--- src/rtl/alien_spawn_scheduler.sv ---
// Alien spawn scheduler: paces alien spawns per frame, tracks live/remaining
// aliens per level, freezes after player death and pauses between levels.
module alien_spawn_scheduler #(
   parameter int SPAWN_INTERVAL = 120,
   parameter int TOTAL_ALIENS   = 8,
   parameter int MAX_ACTIVE     = 3,
   parameter int DEATH_FREEZE   = 60,
   parameter int CLEAR_FRAMES   = 90
) (
   input  logic       clk,
   input  logic       reset,
   input  logic       startOfFrame,
   input  logic [3:0] alien_died,
   input  logic       player_died,
   input  logic       spawn_point_free,
   output logic [3:0] alien_active,
   output logic [3:0] alien_spawn,
   output logic [2:0] alive_count,
   output logic [4:0] remaining,
   output logic       level_clear,
   output logic [3:0] level_num,
   output logic [1:0] sched_state
);

   typedef enum logic [1:0] {
      ST_RUN    = 2'd0,
      ST_FREEZE = 2'd1,
      ST_CLEAR  = 2'd2
   } state_e;

   localparam logic [7:0] SPAWN_TH  = 8'(SPAWN_INTERVAL);
   localparam logic [7:0] FREEZE_TH = 8'(DEATH_FREEZE);
   localparam logic [7:0] CLEAR_TH  = 8'(CLEAR_FRAMES);
   localparam logic [2:0] MAX_ACT   = 3'(MAX_ACTIVE);
   localparam logic [4:0] TOTAL     = 5'(TOTAL_ALIENS);

   // Number of set bits in a 4-bit slot mask.
   function automatic logic [2:0] popcount4(input logic [3:0] v);
      popcount4 = {2'b00, v[0]} + {2'b00, v[1]} + {2'b00, v[2]} + {2'b00, v[3]};
   endfunction

   // One-hot of the lowest-index clear bit (zero when all slots are taken).
   function automatic logic [3:0] lowest_free(input logic [3:0] act);
      if (!act[0]) begin
         lowest_free = 4'b0001;
      end else if (!act[1]) begin
         lowest_free = 4'b0010;
      end else if (!act[2]) begin
         lowest_free = 4'b0100;
      end else if (!act[3]) begin
         lowest_free = 4'b1000;
      end else begin
         lowest_free = 4'b0000;
      end
   endfunction

   state_e     state_q, state_d;
   logic [7:0] cnt_q, cnt_d;
   logic [3:0] active_q, active_d;
   logic [3:0] spawn_q, spawn_d;
   logic [2:0] alive_q, alive_d;
   logic [4:0] remaining_q, remaining_d;
   logic       level_clear_q, level_clear_d;
   logic [3:0] level_num_q, level_num_d;

   logic [7:0] thresh_s;
   logic [7:0] cnt_inc_s;
   logic [3:0] live_s;

   // Next-state logic: frame pacing, slot allocation, deaths and level flow.
   always_comb begin
      state_d       = state_q;
      cnt_d         = cnt_q;
      active_d      = active_q;
      spawn_d       = 4'b0000;
      remaining_d   = remaining_q;
      level_clear_d = 1'b0;
      level_num_d   = level_num_q;
      live_s        = active_q & ~alien_died;
      thresh_s      = SPAWN_TH;
      cnt_inc_s     = cnt_q;

      case (state_q)
         ST_RUN:    thresh_s = SPAWN_TH;
         ST_FREEZE: thresh_s = FREEZE_TH;
         ST_CLEAR:  thresh_s = CLEAR_TH;
         default:   thresh_s = SPAWN_TH;
      endcase

      // Frame counter saturates at the threshold of the current state.
      if (cnt_q >= thresh_s) begin
         cnt_inc_s = thresh_s;
      end else begin
         cnt_inc_s = cnt_q + 8'd1;
      end

      case (state_q)
         ST_RUN: begin
            if (player_died) begin
               // Surviving aliens go back into the pool for the next attempt.
               active_d    = 4'b0000;
               remaining_d = remaining_q + {2'b00, popcount4(live_s)};
               cnt_d       = 8'd0;
               state_d     = ST_FREEZE;
            end else if ((remaining_q == 5'd0) && (active_q == 4'b0000)) begin
               state_d       = ST_CLEAR;
               cnt_d         = 8'd0;
               level_clear_d = 1'b1;
               if (level_num_q == 4'd15) begin
                  level_num_d = 4'd15;
               end else begin
                  level_num_d = level_num_q + 4'd1;
               end
            end else begin
               active_d = live_s;
               if (startOfFrame) begin
                  // Slot choice and capacity use pre-death occupancy so a dying
                  // slot is never reloaded in the same cycle.
                  if ((cnt_inc_s >= SPAWN_TH) && (remaining_q != 5'd0) &&
                      (alive_q < MAX_ACT) && spawn_point_free) begin
                     spawn_d     = lowest_free(active_q);
                     active_d    = live_s | spawn_d;
                     remaining_d = remaining_q - 5'd1;
                     cnt_d       = 8'd0;
                  end else begin
                     cnt_d = cnt_inc_s;
                  end
               end else begin
                  cnt_d = cnt_q;
               end
            end
         end
         ST_FREEZE: begin
            if (startOfFrame) begin
               if (cnt_inc_s >= FREEZE_TH) begin
                  state_d = ST_RUN;
                  cnt_d   = 8'd0;
               end else begin
                  cnt_d = cnt_inc_s;
               end
            end else begin
               cnt_d = cnt_q;
            end
         end
         ST_CLEAR: begin
            if (startOfFrame) begin
               if (cnt_inc_s >= CLEAR_TH) begin
                  state_d     = ST_RUN;
                  cnt_d       = 8'd0;
                  remaining_d = TOTAL;
               end else begin
                  cnt_d = cnt_inc_s;
               end
            end else begin
               cnt_d = cnt_q;
            end
         end
         default: begin
            state_d = ST_RUN;
            cnt_d   = 8'd0;
         end
      endcase

      alive_d = popcount4(active_d);
   end

   // State and output registers with synchronous reset.
   always_ff @(posedge clk) begin
      if (reset) begin
         state_q       <= ST_RUN;
         cnt_q         <= 8'd0;
         active_q      <= 4'b0000;
         spawn_q       <= 4'b0000;
         alive_q       <= 3'd0;
         remaining_q   <= TOTAL;
         level_clear_q <= 1'b0;
         level_num_q   <= 4'd0;
      end else begin
         state_q       <= state_d;
         cnt_q         <= cnt_d;
         active_q      <= active_d;
         spawn_q       <= spawn_d;
         alive_q       <= alive_d;
         remaining_q   <= remaining_d;
         level_clear_q <= level_clear_d;
         level_num_q   <= level_num_d;
      end
   end

   assign alien_active = active_q;
   assign alien_spawn  = spawn_q;
   assign alive_count  = alive_q;
   assign remaining    = remaining_q;
   assign level_clear  = level_clear_q;
   assign level_num    = level_num_q;
   assign sched_state  = state_q;

endmodule

--- config.mk ---
export PLATFORM = ihp-sg13g2
export DESIGN_NAME = alien_spawn_scheduler
export DESIGN_NICKNAME = d
export VERILOG_FILES = /design/src/rtl/alien_spawn_scheduler.sv
export SDC_FILE = /design/constraint.sdc
export NUM_CORES = 1
export LEC_CHECK = 0
export ABC_AREA = 1
export BUFFER_PORTS_ARGS = -buffer_cell sg13g2_buf_2
export CORE_MARGIN = 22
export CORE_UTILIZATION = 58
export DETAILED_ROUTE_END_ITERATION = 10
export GPL_TIMING_DRIVEN = 0
export MAX_ROUTING_LAYER = Metal4
export PLACE_DENSITY_LB_ADDON = 0.08
export SLEW_MARGIN = 20
export SYNTH_ARGS = -nofsm -noshare
export SYNTH_HDL_FRONTEND = slang
export SYNTH_SLANG_ARGS = --single-unit
export TNS_END_PERCENT = 1
--- constraint.sdc ---
create_clock -name clk -period 1.8 [get_ports clk]
set_input_delay 0 -clock clk [delete_from_list [all_inputs] [get_ports clk]]
set_output_delay 0 -clock clk [all_outputs]
set_load 0.01 [all_outputs]
* Yosys cells after proc, flatten, opt, wreduce, memory -nomap -nowiden
Index checks and enable logic that the tools add are counted.
** Word-level totals
- Bits in registers :: 31
- Input bits :: 9
- Output and inout bits :: 23
- Logic and storage cells :: 98
** Operators by class
- Add/subtract/negate cells :: 10
- $lt $le $gt $ge :: 5
- Eq/ne operators :: 12
- Muxes and demuxes :: 41
- Bitwise logic cells :: 7
- Reduce and logical (&&, ||, !) cells :: 15
** Operators by type and width (number)
- 8-bit 2-to-1 mux :: 9
- 4-bit 2-to-1 mux :: 15
- 5-bit 2-to-1 mux :: 6
- 8-bit case mux with 3 select lines :: 1
- 8-bit by 7-bit greater-or-equal comparator with 1-bit output, second input constant :: 2
- 7-bit case mux with 2 select lines :: 1
- 2-bit 2-to-1 mux :: 6
- 3-bit inequality test, second input constant :: 4
- 5-bit case mux with 2 select lines :: 1
- 8-bit by 1-bit adder with 8-bit output, second input constant :: 1
- 8-bit by 6-bit greater-or-equal comparator with 1-bit output, second input constant :: 1
- 8-bit greater-or-equal comparator :: 1
- 2-bit inequality test, second input constant :: 4
- 2-bit by 1-bit adder with 3-bit output :: 2
- 3-bit by 1-bit adder with 3-bit output :: 2
- 2-bit case mux with 3 select lines :: 1
- 3-bit AND reduction :: 2
- 6-bit AND reduction :: 1
- 6-bit OR reduction :: 1
- 5-bit by 3-bit adder with 5-bit output :: 1
- 5-bit zero test :: 1
- 5-bit AND reduction :: 1
- 5-bit nonzero test :: 1
- 5-bit by 1-bit subtractor with 5-bit output, second input constant :: 1
- 17 further kinds :: 24

* Depth between registers and ports, before layout
Gate-level depths: netlist (run 1).
- Depth after elaboration :: 22
- Depth in mapped cells :: 20
- Depth with buffers taken out :: 20

* Least setup slack after synthesis (run 1)
OpenSTA, ideal clock, no wires.
- Path type :: flip-flop to flip-flop
- Start point :: reg state_q[1] (netlist: sched_state[1])
- End point :: reg alive_q[0] (netlist: alive_count[0])
- Setup time :: 120 ps
- Data arrival time :: 1437 ps
- Data required time :: 1680 ps
- Path slack :: 243 ps
- Stages on the path, launching flop included :: 20
- Buffers on the path :: 0
- Period minus slack after synthesis :: 1557 ps
- Cells stage by stage :: dfrbpq_1 -> inv_4 -> nor2_2 -> nand2_2 -> nand2_2 -> nand2_2 -> nand2_2 -> nand2_1 -> nand2_2 -> nand2_2 -> nor2_2 -> nand3_1 -> nand2_2 -> nand2_1 -> nand2_1 -> nand2_2 -> nand3_1 -> nand3_1 -> nand2_1 -> nor2_2
** On the way
- Cells in the longest elaborated chain, start to end :: 16
- Elaborated cells between the ends (all ways) :: 18
- Classes of those cells :: 3 x add/sub; 2 x order compare; 2 x eq/ne; 7 x mux; 4 x reduce/logical
** Ends and longest elaborated chain
- start: declaration :: line 57 : state_e state_q, state_d;
- start signal: assignment :: line 179 : state_q <= state_d;
- 2-bit equality test or 2-bit by 1-bit equality test with 1-bit output (tied branches) :: line 83 : case (state_q)
- 7-bit case mux with 2 select lines :: line 83
- 8-bit greater-or-equal comparator :: line 91 : if (cnt_q >= thresh_s) begin
- 8-bit 2-to-1 mux :: line 91
- 8-bit by 7-bit greater-or-equal comparator with 1-bit output :: line 119 : if ((cnt_inc_s >= SPAWN_TH) && (remaining_q != 5'd0) &&
- 1-bit logical AND (2 in series) :: line 119
- 1-bit logical AND :: line 120 : (alive_q < MAX_ACT) && spawn_point_free) begin
- 4-bit 2-to-1 mux :: line 119
- 4-bit 2-to-1 mux :: line 116 : if (startOfFrame) begin
- 4-bit 2-to-1 mux :: line 105 : end else if ((remaining_q == 5'd0) && (active_q == 4'b0000)) begin
- 4-bit 2-to-1 mux :: line 99 : if (player_died) begin
- 4-bit 2-to-1 mux * :: line 97 : case (state_q)
- 1-bit by 1-bit adder with 2-bit output :: line 39 : popcount4 = {2'b00, v[0]} + {2'b00, v[1]} + {2'b00, v[2]} + {2'b00, v[3]};
- 2-bit by 1-bit adder with 3-bit output :: line 39
- 3-bit by 1-bit adder with 3-bit output * :: line 39
- end signal: assignment :: line 183 : alive_q <= alive_d;
- end: declaration :: line 61 : logic [2:0] alive_q, alive_d;
Every way passes the cells marked *; elsewhere a longest branch is shown, timed or not.
A chain may end at the register's enable or synchronous reset.

* Worst setup path after layout (run 1)
Same ends and word-level chain as after synthesis.

==> results of run 1 <==
[final cells by class]
class | count | area [sq um] | area share, %
buffer | 3 | 23.6 | 0.527
clock buffer | 9 | 131 | 2.92
clock inverter | 2 | 10.9 | 0.243
inverter | 33 | 201 | 4.50
multi-input combinational | 210 | 1940 | 43.3
sequential | 30 | 1480 | 33.0
tie | 30 | 218 | 4.86
timing repair buffer | 58 | 477 | 10.7
[layer usage]
layer   vias to the layer above  global-route usage (%)
Metal5                        -                       -
Metal4                        0                   0.277
Metal3                       85                    9.74
Metal2                      877                    17.4
Metal1                     1089                       -
[registers in the layout (all words and copies together), names as in the netlist]
signal        cells
cnt_q             7
alive_count       3
sched_state       2
alien_spawn       4
level_num         4
remaining         5
alien_active      4
level_clear       1
[worst paths after layout]
path / startpoint / endpoint / slack [ps] / cells after the start
setup reg to reg: sched_state[1]$_SDFFE_PP0P_ / alive_count[0]$_SDFF_PP0_ / 60 / 20
hold / removal: reset / remaining[4]$_SDFFE_PP0P_ / 30 / 4
setup / recovery: sched_state[1]$_SDFFE_PP0P_ / alive_count[0]$_SDFF_PP0_ / 60 / 20
hold reg to reg: remaining[4]$_SDFFE_PP0P_ / remaining[4]$_SDFFE_PP0P_ / 330 / 2
[repair_timing]
item                       4_1_cts  5_1_grt
pin swaps                        0       15
setup endpoints to repair        6       14
resized for setup                2       18
hold endpoints to repair         0        0
setup buffers                    0       24
[Yosys cell counts (all sizes together)]
| master | number |
|---|---|
| nand2 | 65 |
| a21oi | 33 |
| nor2 | 34 |
| and2 | 1 |
| nand4 | 1 |
| o21ai | 20 |
| nand2b | 10 |
| buf | 3 |
| a22oi | 2 |
| nor2b | 8 |
| nand3 | 19 |
| tiehi | 1 |
| xor2 | 1 |
| nor3 | 5 |
| a21o | 2 |
| dfrbpq | 30 |
| xnor2 | 7 |
| nor4 | 2 |
| inv | 33 |
[kinds of logic (layout without fill, tap and decap cells)]
logic type      after synthesis  count (layout)  synth area share (%)
other cells                   1              30                 0.203
buf+inv                      36             105                  6.18
xor+xnor                      8               8                  3.24
compound gates               57              57                  15.0
simple gates                145             145                  34.3
flops                        30              30                  41.0
[metrics by stage]
stage	utilization (%)	power, mW	setup slack, ps	std cells
after floorplan	-	1.16	243	306
after detailed placement	69.3	1.23	-37.5	340
final	75.7	1.60	56.8	375
after CTS	71.7	1.57	2.66	351
after global routing	75.7	1.67	-98.6	375
after global placement	68.9	1.22	-20.3	337
[critical path, delay by kind of cell (launching register included)]
family / cells / cell delay [ps]
and+or+nand+nor: 18 / 1290
DFF: 1 / 220
buffers and inverters: 2 / 90
[power by group through the flow]
stage	Combinational (mW)	Clock, mW	Sequential [mW]
detailed placement	0.239	0	0.990
global route	0.303	0.379	0.984
floorplan	0.174	0	0.985
finish	0.274	0.341	0.982
CTS	0.241	0.353	0.980
global placement	0.231	0	0.988
==> out/metrics.yaml, run 1 <==
status: "complete, no violations"
path_cells: "inv_4, nor2_2, inv_4, nand2_2, nand2_2, nand2_2, nand2_2, nand2_2, nand2_2, nor2_2, nand3_1, nand2_2, nand2_2, nand2_2, nand2_2, nand2_2, nand2_2, nand3_1, nand2_1, nor2_2"
first_global_vias: 1930
setup_viol: 0
die_y_um: 123
syn_area_sq_mm: 0.00358
dpl_cell_area_sq_mm: 0.00410
io_buffers: 31
clock-sinks: 30
layout_commonest_cell: "nand2_1"
areaGrowthSynthToFinish_pct: 24.9
start_util_pct: 60.6
maxCapViolCount: 0
drv_slew: 0
sequentialPowerShare_pct: 61.5
p_switching_mw: 0.350
dieArea_sq_mm: 0.0150
synth_cell_type_count: 27
period_needed_ps: 1740
p_leak_nw: 107
cts_hold_buf: 0
routed.top_layer: "Metal4"
crit_top_cell: "nand2_2"
wl_mm: 7.42
synth_top_cell_by_area: "dfrbpq_1"
pwr-share-comb_pct: 17.2
tap_cells: 0
antenna_found_initial: 0
die_w_um: 123
ys_ff_latch: 30
grt_start_max_net_pins: 9
drc: 0
p_int_mw: 1.25
ctsHtreeMaxLevel: 3
place_congestion: 0.607
hp-class: "in2reg"
n_fill_cell: 315
core_sq_mm: 0.00591
drive_above_1_share_pct: 24.5
layout.nets: 384
grtUsageTotal_pct: 9.21
critPathKind: "reg2reg"
synthesis.instances: 277
wl_per_cell_um: 19.8
holdWs_ps: 26.4
first_pass_iters: 5
slowest_delay_ps: 220
drt_iter0_markers: 121
cts_tree: "done"
path_clk_slew_ps: 40
cp-end-kind: "flip-flop"
wl_metal4_um: 493
drt-metal2-wl_mm: 3.96
drv_fanout: 0
via_count: 2051
p_sw_share_pct: 21.9
wl_metal3_mm: 2.97
cp-start-kind: "flip-flop"
cts_root_buf: "buf_4"
worstPathRequired_ps: 1900
ys_seq_area_share_pct: 41.0
clk_latency_ps: 220
final_cell_mix: "nand2_1, buf_2, a21oi_1"
synth_area_leaders: "dfrbpq_1, nand2_1, a21oi_1, nor2_1, nand2_2"
cp_max_fo: 5
tns_ps: 0
final_antenna_net_count: 0
cts_buffers: 9
grt_pass1_wl_mm: 11.3
postLayoutCellArea_sq_mm: 0.00448
viasPerCell: 5.47
max_freq_mhz: 574
finalHoldViolCount: 0
relSlewSlack_pct: 91.4
antenna_cells: 0
vdd_drop_max_uv: 3310
cts_buffer_depth: 2
dp_hpwl_mm: 5.65
cp.arrival_ps: 1840
worst_pin_slew_ps: 215
post-synth-top-area-fraction_pct: 41.0
crit_slowest_cell: "dfrbpq_2"
rsz0062_at_grt: "true"
fin_crit_sh_pct: 96.8
syn_area_per_cell_sq_um: 12.9
power_frac_clock_pct: 21.3
placementRows: 20
overflow: 0
ys_warn_count: 1
p_per_area_mw_per_mm2: 357
ios: 32
skew_ps: 4.21
Note: power is estimated with default switching activity, not from simulation.
==> run 2, diff against run 1 <==
--- a/config.mk
+++ b/config.mk
@@ -6,10 +6,10 @@
 export NUM_CORES = 1
 export LEC_CHECK = 0
 export ABC_AREA = 1
-export BUFFER_PORTS_ARGS = -buffer_cell sg13g2_buf_2
 export CORE_MARGIN = 22
-export CORE_UTILIZATION = 58
+export CORE_UTILIZATION = 60
 export DETAILED_ROUTE_END_ITERATION = 10
+export DONT_BUFFER_PORTS = 1
 export GPL_TIMING_DRIVEN = 0
 export MAX_ROUTING_LAYER = Metal4
 export PLACE_DENSITY_LB_ADDON = 0.08
==> run 2 against run 1 <==
The flow now finishes with violations (setup timing). Total power is 2.1% lower. Critical path type unchanged. Utilization is 4.5 points lower. Register-to-register slack worse by 60 ps. Clock skew is 1.3 ps higher. Sequential share of layout area is 2.8 points higher. Cell count is 11% lower. Sequential power is 0.8% higher. Cell area is 7.7% lower. Global-route usage is 0.41 points higher. Maximum frequency is 3.5% lower.
==> out/metrics.yaml, run 2 (synthesis results as in run 1) <==
die_w_um: 121
ctsHtreeMaxLevel: 3
clk_latency_ps: 220
rsz0062_at_grt: "true"
drive_above_1_share_pct: 17.8
core_sq_mm: 0.00581
reg2reg_slack_ps: -6
ios: 32
max_freq_mhz: 554
wl_metal4_um: 354
layout.nets: 341
drc: 0
cp-start-kind: "flip-flop"
tap_cells: 0
crit_top_cell: "nand2_2"
antenna_cells: 0
grt_start_max_net_pins: 9
cts_buffers: 9
cts_buffer_depth: 2
n_fill_cell: 322
dieArea_sq_mm: 0.0147
status: "finished, violations left"
critical_path_buf_inv_count: 3
cp.arrival_ps: 1910
fin_crit_sh_pct: 100
wl_metal3_mm: 2.88
final_cell_mix: "nand2_1, tiehi, a21oi_1"
fin_cells: 332
path_clk_slew_ps: 40
worstPathRequired_ps: 1900
cts_tree: "done"
cts_root_buf: "buf_4"
p_leak_nw: 118
overflow: 0
drt-metal2-wl_mm: 3.60
skew_ps: 5.53
drv_fanout: 0
drv_slew: 0
die_y_um: 121
relSlewSlack_pct: 90.2
hp-class: "in2reg"
largest_reg_flops: 7
wl_per_cell_um: 20.6
viasPerCell: 5.69
path_cells: "inv_4, nor2_2, inv_4, nand2_2, nand2_2, nand2_2, inv_2, nand2b_1, nand2_2, nor2_2, nand3_1, nand2_2, nand2_1, nand2_1, nand2_2, nand2_2, nand2_2, nand3_1, nand2_1, nor2_2"
wl_mm: 6.84
drt_iter0_markers: 67
crit_slowest_cell: "dfrbpq_2"
setup_viol: 1
grtUsageTotal_pct: 9.62
vdd_drop_max_uv: 2490
layout_commonest_cell: "nand2_1"
setup_ws_ps: -6.24
final_antenna_net_count: 0
finalHoldViolCount: 0
first_global_vias: 1817
fin_util_pct: 71.1
antenna_found_initial: 0
place_congestion: 0.607
worst_pin_slew_ps: 247
placementRows: 20
place_inst: 309
tns_ps: -6.24
seq_area_sq_mm: 0.00148
maxCapViolCount: 0
largest_register: "cnt_q"
grt_pass1_wl_mm: 10.7
start_util_pct: 61.7
critPathKind: "reg2reg"
dp_hpwl_mm: 5.32
cp_max_fo: 6
violations: "setup timing"
slowest_delay_ps: 260
clock-sinks: 30
cp-end-kind: "flip-flop"
areaGrowthSynthToFinish_pct: 15.2
first_pass_iters: 4
p_per_area_mw_per_mm2: 379
io_buffers: 0
cp_top_family: "simple AND/OR/NAND/NOR gates"
period_needed_ps: 1810
multi_input_area_sq_mm: 0.00193
via_count: 1890
## run 2: per-stage QoR
stage | hold WS (ps) | setup WS [ps] | total power, mW | instance area, sq um
after floorplan | 128 | 243 | 1.16 | 3790
after global placement | 145 | -74.9 | 1.20 | 3790
after detailed placement | 145 | -81.3 | 1.21 | 3820
after CTS | 4.62 | -4.72 | 1.56 | 4020
after global routing | 12.1 | -147 | 1.63 | 4130
final | 16.5 | -6.24 | 1.56 | 4130
## run 2: path summary, 6_finish.rpt
path | from | endpoint | cells after the start
setup / recovery | sched_state[1]$_SDFFE_PP0P_ | alive_count[0]$_SDFF_PP0_ | 20
hold reg to reg | cnt_q[4]$_SDFFE_PP0P_ | cnt_q[4]$_SDFFE_PP0P_ | 2
setup reg to reg | sched_state[1]$_SDFFE_PP0P_ | alive_count[0]$_SDFF_PP0_ | 20
hold / removal | player_died | alien_active[0]$_SDFF_PP0_ | 3
## run 2: layout make-up
cell class,instances,share of cell area (%)
multi-input combinational,210,46.7
clock inverter,2,0.264
timing repair buffer,15,3.30
tie,30,5.27
clock buffer,9,3.16
buffer,3,0.571
sequential,30,35.8
inverter,33,4.92
## run 2: per-layer routing
metal	vias up	part of all wire, %	track usage [%]
Metal2	830	53	18.2
Metal5	-	0	-
Metal4	0	5.2	0.368
Metal1	999	-	-
Metal3	61	42	10.1
## run 2: tightest hold or removal path: stages
cell and delay (ps):
nor2_2 60, a21oi_2 110, nor2_1 40
## run 2: timing repair
item                                   in CTS  in global routing
setup endpoints to repair                  10                 12
endpoints found under the hold margin      11                  0
pin swaps                                   1                 11
hold buffers                                3                  0
setup buffers                               1                  8
gates resized for setup                     3                 15
## run 2: where the power goes
part	internal [mW]	switching [mW]
combinational	0.0870	0.143
sequential	0.952	0.0384
clock	0.186	0.158
total	1.22	0.339
